File: src/rtl/bcd_counter_disp.sv
// Programmable tick divider driving a DIGITS-wide BCD up/down counter with
// synchronous load, wrap/borrow carry and per-digit 7-segment encoding.
module bcd_counter_disp #(
    parameter int CLK_HZ         = 50000000,
    parameter int TICK_HZ        = 1,
    parameter int DIGITS         = 4,
    parameter int SEG_ACTIVE_LOW = 0
) (
    input  logic                  clk_50,
    input  logic                  clr,
    input  logic                  en,
    input  logic                  up,
    input  logic                  load,
    input  logic [4*DIGITS-1:0]   load_val,
    output logic [4*DIGITS-1:0]   bcd,
    output logic [7*DIGITS-1:0]   hex,
    output logic                  tick,
    output logic                  carry
);

    localparam int DIV = CLK_HZ / TICK_HZ;
    localparam int DW  = (DIV > 1) ? $clog2(DIV) : 1;
    localparam logic [DW-1:0] DIV_LAST = DW'(DIV - 1);

    generate
        if (DIV < 2 || DIGITS < 1 || DIGITS > 8) begin : g_bad_param
            $error("bcd_counter_disp: need CLK_HZ/TICK_HZ >= 2 and DIGITS in 1..8");
        end
    endgenerate

    logic [DW-1:0]       div_cnt;
    logic                step;
    logic [4*DIGITS-1:0] bcd_next;
    logic [4*DIGITS-1:0] load_clean;
    logic                wrap;
    logic [7*DIGITS-1:0] hex_raw;

    assign step = en && (div_cnt == DIV_LAST);

    // Ripple the +/-1 through the digits; wrap is the carry/borrow out of the top digit.
    always_comb begin
        logic       prop;
        logic [3:0] d;
        bcd_next   = '0;
        load_clean = '0;
        prop       = 1'b1;
        d          = '0;
        for (int unsigned i = 0; i < DIGITS; i++) begin
            d = bcd[4*i +: 4];
            if (prop) begin
                if (up) begin
                    if (d >= 4'd9) begin
                        bcd_next[4*i +: 4] = 4'd0;
                    end else begin
                        bcd_next[4*i +: 4] = d + 4'd1;
                        prop = 1'b0;
                    end
                end else begin
                    if (d == 4'd0) begin
                        bcd_next[4*i +: 4] = 4'd9;
                    end else begin
                        bcd_next[4*i +: 4] = d - 4'd1;
                        prop = 1'b0;
                    end
                end
            end else begin
                bcd_next[4*i +: 4] = d;
            end
            load_clean[4*i +: 4] = (load_val[4*i +: 4] > 4'd9) ? 4'd0 : load_val[4*i +: 4];
        end
        wrap = prop;
    end

    always_ff @(posedge clk_50 or posedge clr) begin
        if (clr) begin
            div_cnt <= '0;
            bcd     <= '0;
            tick    <= 1'b0;
            carry   <= 1'b0;
        end else if (load) begin
            div_cnt <= '0;
            bcd     <= load_clean;
            tick    <= 1'b0;
            carry   <= 1'b0;
        end else begin
            tick  <= 1'b0;
            carry <= 1'b0;
            if (en) begin
                if (step) begin
                    div_cnt <= '0;
                    bcd     <= bcd_next;
                    tick    <= 1'b1;
                    carry   <= wrap;
                end else begin
                    div_cnt <= div_cnt + 1'b1;
                end
            end
        end
    end

    always_comb begin
        hex_raw = '0;
        for (int unsigned i = 0; i < DIGITS; i++) begin
            case (bcd[4*i +: 4])
                4'd0:    hex_raw[7*i +: 7] = 7'b0111111;
                4'd1:    hex_raw[7*i +: 7] = 7'b0000110;
                4'd2:    hex_raw[7*i +: 7] = 7'b1011011;
                4'd3:    hex_raw[7*i +: 7] = 7'b1001111;
                4'd4:    hex_raw[7*i +: 7] = 7'b1100110;
                4'd5:    hex_raw[7*i +: 7] = 7'b1101101;
                4'd6:    hex_raw[7*i +: 7] = 7'b1111101;
                4'd7:    hex_raw[7*i +: 7] = 7'b0000111;
                4'd8:    hex_raw[7*i +: 7] = 7'b1111111;
                4'd9:    hex_raw[7*i +: 7] = 7'b1101111;
                default: hex_raw[7*i +: 7] = 7'b0000000;
            endcase
        end
    end

    assign hex = (SEG_ACTIVE_LOW != 0) ? ~hex_raw : hex_raw;

endmodule

File: config.mk
export PLATFORM = asap7
export DESIGN_NAME = bcd_counter_disp
export DESIGN_NICKNAME = d
export VERILOG_FILES = /design/src/rtl/bcd_counter_disp.sv
export SDC_FILE = /design/constraint.sdc
export NUM_CORES = 1
export LEC_CHECK = 0
export ABC_AREA = 1
export BUFFER_PORTS_ARGS = -buffer_cell BUFx4_ASAP7_75t_R
export CAP_MARGIN = 5
export CORE_MARGIN = 3
export CORE_UTILIZATION = 42
export CORNER = WC
export CTS_BUF_LIST = BUFx8_ASAP7_75t_R
export CTS_CLUSTER_SIZE = 25
export DETAILED_ROUTE_END_ITERATION = 8
export PLACE_DENSITY = 0.67
export REMOVE_ABC_BUFFERS = 1
export SYNTH_ARGS = -nofsm -noshare
export SYNTH_HDL_FRONTEND = slang
export SYNTH_SLANG_ARGS = --single-unit
File: constraint.sdc
# times in ps, capacitances in fF
create_clock -name clk_50 -period 580 [get_ports clk_50]
set_clock_uncertainty 10 [all_clocks]
set_input_delay 174 -clock clk_50 [delete_from_list [all_inputs] [get_ports clk_50]]
set_output_delay 174 -clock clk_50 [all_outputs]
set_load 2 [all_outputs]
After elaboration in Yosys (flattened, before gate mapping)
Memory sizes are Yosys's and may differ from the RTL's.
Cells that the tools add are included.
Widths: inputs -> output; s select.
{"block": "word_totals", "memories": 4, "ff_bits": 44, "inputBits": 21, "wordCells": 89, "mem_bits_ro": 448, "output_inout_bits": 46}
{"name": "(name not given)", "depth": 16, "width": 7, "read_ports": 1, "rd_clocked_by_memory_dff": 0, "write_ports": 0, "line": "104", "source": "case (bcd[4*i +: 4])"}
{"name": "(name not given)", "depth": 16, "width": 7, "read_ports": 1, "rd_clocked_by_memory_dff": 0, "write_ports": 0, "line": "104"}
{"name": "(name not given)", "depth": 16, "width": 7, "read_ports": 1, "rd_clocked_by_memory_dff": 0, "write_ports": 0, "line": "104"}
{"name": "(name not given)", "depth": 16, "width": 7, "read_ports": 1, "rd_clocked_by_memory_dff": 0, "write_ports": 0, "line": "104"}
{"block": "op_classes", "magnitude_cmp": 8, "n_reduce_logical": 14, "eq_ne": 1, "addsub": 9, "n_mux": 46}
{"operator": "$mux 26", "count": 3}
{"operator": "$mux 4", "count": 19}
{"operator": "$mux 16", "count": 3}
{"operator": "$add 26x1->26 const B", "count": 1}
{"operator": "$eq 26x26->1 const B", "count": 1}
{"operator": "$mux 1", "count": 21}
{"operator": "$add 4x1->4 const B", "count": 4}
{"operator": "$ge 4x4->1 const B", "count": 4}
{"operator": "$gt 4x4->1 const B", "count": 4}
{"operator": "$logic_not 4->1", "count": 4}
{"operator": "$sub 4x1->4 const B", "count": 4}
{"operator": "$reduce_bool 2->1", "count": 5}
{"operator": "$reduce_and 3->1", "count": 3}
{"operator": "$reduce_and 2->1", "count": 1}
{"operator": "$logic_and 1x1->1", "count": 1}

Logic depth before layout (Yosys ltp)
Gate-level depths: netlist of the first run.
{"block": "depth", "word_depth": 9, "ltp_mapped": 11, "depth_no_buf": 10}

Worst setup path after synthesis of the first run
No wires, ideal clock.
{"block": "synth_path", "kind": "flip-flop to output port", "from": "register bcd[14]", "to": "output port hex[25]", "path_buffers": 2, "arrival_ps": 336.1, "required_time_ps": 396.0, "setup_slack_ps": 59.9, "path_stages_with_launch": 7, "cell_sequence": "DFFASRHQNx1 > BUFx2 > NAND3x1 > AND2x2 > INVx1 > OA211x2 > BUFx2"}
{"block": "synth_between", "elab_chain_len": 1}
{"element": "start: declaration", "line": "15", "source": "output logic [4*DIGITS-1:0] bcd,"}
{"element": "start signal: assignment", "line": "82", "source": "bcd <= load_clean;"}
{"element": "start signal: assignment", "line": "91", "source": "bcd <= bcd_next;"}
{"element": "$mem_v2 16x7"}
{"element": "end: declaration", "line": "16", "source": "output logic [7*DIGITS-1:0] hex,"}
No other way between the ends.

Worst setup path after layout of the first run
{"block": "layout_path", "from": "register bcd[8]", "to": "output port hex[17]"}
The elaborated chain is that of the path after synthesis.

==> summary.md, run 1 <==
| Metric | Value |
|---|---|
| Number of max-cap violations | 0 |
| Via count | between 4000 and 5000 |
| Total gr overflow | 0 |
| Post-synth cell types | 33 |
| Peak Freq | between 1.5 and 2 GHz |
| CP most frequent cell | OA21x2 |
| Average size of a mapped cell | ~0.12 sq um |
| Internal | 0.1532 mW |
| Vias per cell | between 6 and 7 |
| # clock sinks | 44 |
| CP Depth | 7 |
| Lkg Pwr | 818.9 nW |
| Buffers on Ports | 66 |
| CP bufs+invs | 2 |
| Power, Total | roughly 0.26 mW |
| M4 Track Usage GR | under 10% |
| All-Layer GR Usage | 5.209% |
| CP Launch Point | bcd[8] |
| Synth Register Bits | 44 |
| P&R area growth vs syn | 24.00% |
| Fin worst setup slack | ~8 ps |
| Iter 0 DRT Violations | 59 |
| Die Span Y | 18.08 um |
| Sw Ratio | 41.22% |
| Ys Warns | 1 |
| DR pass1 iterations | 4 |
| TritonCTS Buffers | 5 |
| Dpl ws | 27.14 ps |
| CP Max Fanout | 5 |
| WP data arrival | 388 ps |
| Fin util | 54.37% |
| Max Root-Sink Buffers | 2 |
| Seq pwr share | 20.3% |
| M3 usage | 10.60% |
| R2R cell count | 13 |
| Final Max Slew Viols | 0 |
| Synth Instances | 518 |
| Setup violations, final | 0 |
| Switching pwr | 0.1080 mW |
| Die area | 326.9 sq um |
| Crit path time final | about 570 ps |
| Residual DRC | 0 |
| VDD IR-drop max | 0.0009390 V |
| CTS tree | built |
| Rows | 43 |
| First-pass GRT wire length | 2258 um |
| Share of synthesized registers carrying an async set or reset | 100.0% |
| Hold slack | 75.73 ps |
| CP startpoint kind | register |
| Vias in the first global route | 4380 |
| Pin count of the biggest net entering global routing | 27 |
| Share of cells above drive strength 1 | 35.80% |
| Final hold violation count | 0 |
| GR Util M2 | 12.12% |
| Post-synthesis adder-cell area fraction | 0% |
| Worst slew margin | 41.37% |
| Hold Path Class | reg -> reg |
| Root Driver | BUFx8 |
| Final instance area | 76.02 sq um |
| Synth top area share | between 20 and 30% |
| Final HPWL from detailed placement | 1151 um |
| Crit path max-delay family | flip-flops |
| Clock-pin transition on the worst setup and hold timing paths | 25 ps |
| Io pins | 67 |
| Largest family of logic cells by synthesized area | simple AND/OR/NAND/NOR gates |
| Clock latency on the worst-skew pair | between 60 and 70 ps |
| Nets@finish | about 700 |
| Slew @ Worst Pin | 187.6 ps |
| Pwr Density | 3447 mW/mm^2 |
| Combinational share of power | 61.2% |
| Dpl cell area | 71.68 sq um |
| CP max stage cell | DFFASRHQNx1 |
| Worst Path Required | between 300 and 400 ps |
| WL/cell | between 1.5 and 2 um |
| Count leader, synth | NAND2x1 |
| Synth top cells by count | NAND2x1, NOR2x1, INVx1 |
| Crit path kind | reg -> out |
| Final period utilization | 98.66% |
| Yosys top cell by area | DFFASRHQNx1 |
| FF-to-FF setup slack | roughly 38 ps |
| H-tree Lvls | 2 |
| Simple-gate share of the synthesized area | 34.67% |
| Core Box Area | between 100 and 150 sq um |
| Routed WL | 1410 um |
| Clock Power Share | 18.5% |
| Post-Synthesis Cell Area | between 60 and 70 sq um |
| Crit path capture | hex[17] |
| Top cells by area, synth | DFFASRHQNx1, OAI21x1, NAND2x1, NOR2x1, AO21x1 |
| Gp weighted congestion | approximately 0.55 |
| Synth Flop Type | DFFASRHQNx1 |
| XOR/XNOR Fraction of Synth Area | 2.093% |
| Post-route ant nets | 0 |
| RSZ-0062 raised after global routing | true |
| Reg-to-Reg End | bcd[13] |
| Reg2reg start | bcd[1] |
| Outcome | finished, final reports clean |
| Top Usage Layer GRT | M2 |
| Post-synthesis sequential area ratio | 27.21% |
| Starting density of the core | 43.85% |
| Die width | between 15 and 20 um |
| Compound-Gate Fraction of Synth Area | between 20% and 30% |
| N_diodes | 0 |
| Crit path largest cell delay | 118 ps |
| Hold buffers post-CTS | 0 |
| CP Capture Type | primary output |
| Crit-path cells | AND2x4, NOR2x2, INVx2, OA21x2, NAND2x1, OA21x2, BUFx4 |
metrics by stage:
step	TNS, ps	cells
finish	0	748
global route	-13.42	748
CTS	-12.81	732
global placement	0	707
floorplan	-514.5	530
detailed placement	0	707
cell usage in the layout (no fill, tap or decap), types with 12 or more instances in the layout:
cell type    instances
NOR2x1              56
OAI21x1             45
NAND3x1             13
INVx2               17
BUFx4               59
DFFASRHQNx1         44
INVx1               50
OA21x2              22
BUFx3               16
TIEHIx1             44
AOI21x1             23
NAND2x2             12
NAND2x1             56
AND3x1              21
BUFx2               37
AND2x2              30
AO21x1              47
state kept, by name, summed over array words and instances (netlist names):
signal / count
bcd: 16
carry: 1
div_cnt: 26
tick: 1
power groups by stage:
stage                     registers [mW]  clock network (mW)  logic [mW]
after floorplan                   0.0611                   0      0.0912
after global placement            0.0574                   0       0.144
after detailed placement          0.0575                   0       0.145
after CTS                         0.0538              0.0487       0.155
after global routing              0.0534              0.0508       0.169
final                             0.0532              0.0484       0.160
per-layer routing:
metal	part of all wire, %	wire [um]	vias to the layer above
M1	-	-	1914
M2	38	542	2563
M3	49	691	267
M4	10	143	37
M5	2.3	32	0
M6	0	0	0
M7	0	0	-
layout make-up:
class                      count  area (sq um)
clock buffer                   5        0.8748
tap                           86         2.508
multi-input combinational    374         38.90
tie                           44         1.925
fill                         800         63.79
inverter                      68         3.295
clock inverter                 3        0.1750
sequential                    44         16.68
timing repair buffer         124         11.66
kinds of logic (layout without fill, tap and decap cells):
logic type | Yosys count | after routing
AO/OA/AOI/OAI | 149 | 149
XOR/XNOR | 8 | 8
other | 1 | 44
buffers and inverters | 99 | 200
flip-flops | 44 | 44
AND/OR/NAND/NOR | 217 | 217
worst min path at each step:
| stage | start | endpoint | cells past startpoint |
|---|---|---|---|
| 5_1_grt | div_cnt[6] | div_cnt[6] | 1 |
| 6_report | div_cnt[6] | div_cnt[6] | 1 |
| 4_1_cts | div_cnt[6] | div_cnt[6] | 1 |
| 3_5_place_dp | div_cnt[6] | div_cnt[6] | 1 |
| 3_3_place_gp | div_cnt[6] | div_cnt[6] | 1 |
| 2_1_floorplan | div_cnt[6] | div_cnt[6] | 1 |
timing repair:
item	CTS	global route
setup buffers	17	16
resized for setup	8	18
setup endpoints to repair	20	16
pin swaps	2	7
No activity file was read; power rests on OpenSTA's default activity.
==> run 2, diff against run 1 <==
--- a/config.mk
+++ b/config.mk
@@ -9,12 +9,12 @@
 export BUFFER_PORTS_ARGS = -buffer_cell BUFx4_ASAP7_75t_R
 export CAP_MARGIN = 5
 export CORE_MARGIN = 3
-export CORE_UTILIZATION = 42
+export CORE_UTILIZATION = 28
 export CORNER = WC
 export CTS_BUF_LIST = BUFx8_ASAP7_75t_R
 export CTS_CLUSTER_SIZE = 25
 export DETAILED_ROUTE_END_ITERATION = 8
-export PLACE_DENSITY = 0.67
+export PLACE_DENSITY = 0.51
 export REMOVE_ABC_BUFFERS = 1
 export SYNTH_ARGS = -nofsm -noshare
 export SYNTH_HDL_FRONTEND = slang
==> constraint.sdc (replaced) <==
# times in ps, capacitances in fF
create_clock -name clk_50 -period 611 [get_ports clk_50]
set_clock_uncertainty 10 [all_clocks]
set_input_delay 183.3 -clock clk_50 [delete_from_list [all_inputs] [get_ports clk_50]]
set_output_delay 183.3 -clock clk_50 [all_outputs]
set_load 2 [all_outputs]
==> summary.md, run 2 (synthesis results as in run 1) <==
| Metric | Value |
|---|---|
| Outcome | finished, final reports clean |
| Worst slew margin | 46.21% |
| CTS tree | built |
| CP Capture Type | primary output |
| Residual DRC | 0 |
| Gp weighted congestion | 0.5356 |
| Slew @ Worst Pin | 172.1 ps |
| CP Launch Point | bcd[4] |
| Reg2reg start | div_cnt[12] |
| Final instance area | between 70 and 80 sq um |
| Crit path time final | 607.1 ps |
| Max Root-Sink Buffers | 2 |
| Final period utilization | 99.36% |
| Seq pwr share | between 20% and 30% |
| Vias in the first global route | 4457 |
| Reg-to-Reg End | bcd[4] |
| Power, Total | around 0.24 mW |
| Most frequent cells in the layout | BUFx4, NAND2x1, NOR2x1 |
| Buffers on Ports | 66 |
| Setup violations, final | 0 |
| WP data arrival | 414 ps |
| P&R area growth vs syn | 21.50% |
| Largest register by flop count | div_cnt |
| Nets@finish | 664 |
| Pin count of the biggest net entering global routing | 28 |
| First-pass GRT wire length | 2355 um |
| CP startpoint kind | register |
| N_diodes | 0 |
| Share of cells above drive strength 1 | 32.97% |
| Hold Path Class | reg -> reg |
| Crit path capture | hex[10] |
| Clock-pin transition on the worst setup and hold timing paths | ~24 ps |
| All-Layer GR Usage | 4.202% |
| Worst Path Required | 418 ps |
| Combinational share of power | 59.4% |
| CP Max Fanout | 5 |
| Sw Ratio | between 40% and 50% |
| DR pass1 iterations | 2 |
| FF-to-FF setup slack | 123 ps |
| H-tree Lvls | 2 |
| Dpl cell area | 71.75 sq um |
| Lkg Pwr | 779.2 nW |
| WL/cell | 2.025 um |
| Commonest non-fill, non-tap cell in the layout | BUFx4 |
| Max reg flops | 26 |
| Hold_sp | div_cnt[6] |
| RSZ-0062 raised after global routing | true |
| Rows | 53 |
| Vias per cell | 6.311 |
| Io pins | 67 |
| Iter 0 DRT Violations | ~110 |
| Die area | between 400 and 500 sq um |
| Die width | 20.80 um |
| Crit path kind | reg -> out |
| Core Box Area | 211.0 sq um |
| VDD IR-drop max | 0.001247 V |
| Internal | 0.1393 mW |
| Clock latency on the worst-skew pair | roughly 70 ps |
| Final HPWL from detailed placement | 1226 um |
| Die Span Y | 20.80 um |
| Via count | 4727 |
| # clock sinks | 44 |
| Starting density of the core | roughly 29% |
| Post-route ant nets | 0 |
| Hold buffers post-CTS | 0 |
| Routed WL | 1517 um |
| TritonCTS Buffers | 5 |
| Pwr Density | about 3200 mW/mm^2 |
| Switching pwr | 0.1005 mW |
| Peak Freq | approximately 1.6 GHz |
| Root Driver | BUFx8 |
| Total gr overflow | 0 |
| Clock Power Share | 18.6% |
| Final hold violation count | 0 |
| Final Max Slew Viols | 0 |
| Top flop regs | div_cnt x26, bcd x16 |
| R2R cell count | 8 |
| Number of max-cap violations | 0 |
==> run 2: changes by cell type in the layout (fill, tap and decap cells not counted), sizes merged <==
| cell | previous run | this run |
|---|---|---|
| BUF | 129 | 111 |
| INV | 71 | 70 |
==> run 2: power groups by stage <==
stage / Sequential [mW] / Clock (mW) / Combinational [mW]
floorplan: 0.0580 / 0 / 0.0866
global placement: 0.0552 / 0 / 0.137
detailed placement: 0.0552 / 0 / 0.138
CTS: 0.0529 / 0.0464 / 0.142
global route: 0.0533 / 0.0482 / 0.151
finish: 0.0529 / 0.0447 / 0.143
==> run 2: layer usage <==
layer  wire length, um  vias up  GRT usage [%]
M3                 773      192          8.898
M4                  93       49          1.101
M5                  61        0          1.355
M6                   0        0              0
M7                   0        -              0
M1                   -     1877              -
M2                 588     2609          8.870
==> run 2: layout make-up <==
| cell class | instances | area, sq um |
|---|---|---|
| Multi-Input combinational cell | 374 | 38.72 |
| Tap cell | 106 | 3.091 |
| Tie cell | 44 | 1.925 |
| Timing Repair Buffer | 106 | 9.856 |
| Fill cell | 1076 | 136.5 |
| Sequential cell | 44 | 16.68 |
| Clock inverter | 2 | 0.1021 |
| Inverter | 68 | 3.237 |
| Clock buffer | 5 | 0.8748 |
==> run 2: worst max-delay path: stages (launching register included) <==
cell and delay (ps):
DFFASRHQNx1 126, INVx2 26, NAND2x1 27, NAND2x1 33, INVx1 23, AO21x1 34, AO21x1 32, BUFx4 42
==> run 2: how the worst min path moves through the flow <==
stage / cells after the start / to
2_1_floorplan: 1 / div_cnt[6]
3_3_place_gp: 1 / div_cnt[6]
3_5_place_dp: 1 / div_cnt[6]
4_1_cts: 1 / div_cnt[6]
5_1_grt: 1 / div_cnt[6]
6_report: 1 / div_cnt[6]
==> run 2: per-stage QoR <==
stage | util, % | hold WS, ps | TNS (ps) | cells | setup slack (ps)
6_report | 35.31 | 77.53 | 0 | 749 | 3.922
4_1_cts | 34.87 | 78.08 | -5.579 | 740 | -5.579
3_5_place_dp | 34.01 | 78.03 | 0 | 722 | 44.82
3_3_place_gp | 34.01 | 75.76 | 0 | 722 | 51.49
5_1_grt | 35.31 | 82.60 | -16.09 | 749 | -12.11
2_1_floorplan | - | 72.23 | -297.5 | 530 | -37.34
==> run 2: what timing repair did <==
| action | in CTS | in global routing |
|---|---|---|
| gates resized for setup | 0 | 4 |
| setup buffers | 11 | 9 |
| pin swaps | 2 | 2 |
| endpoints found under the setup margin | 7 | 11 |
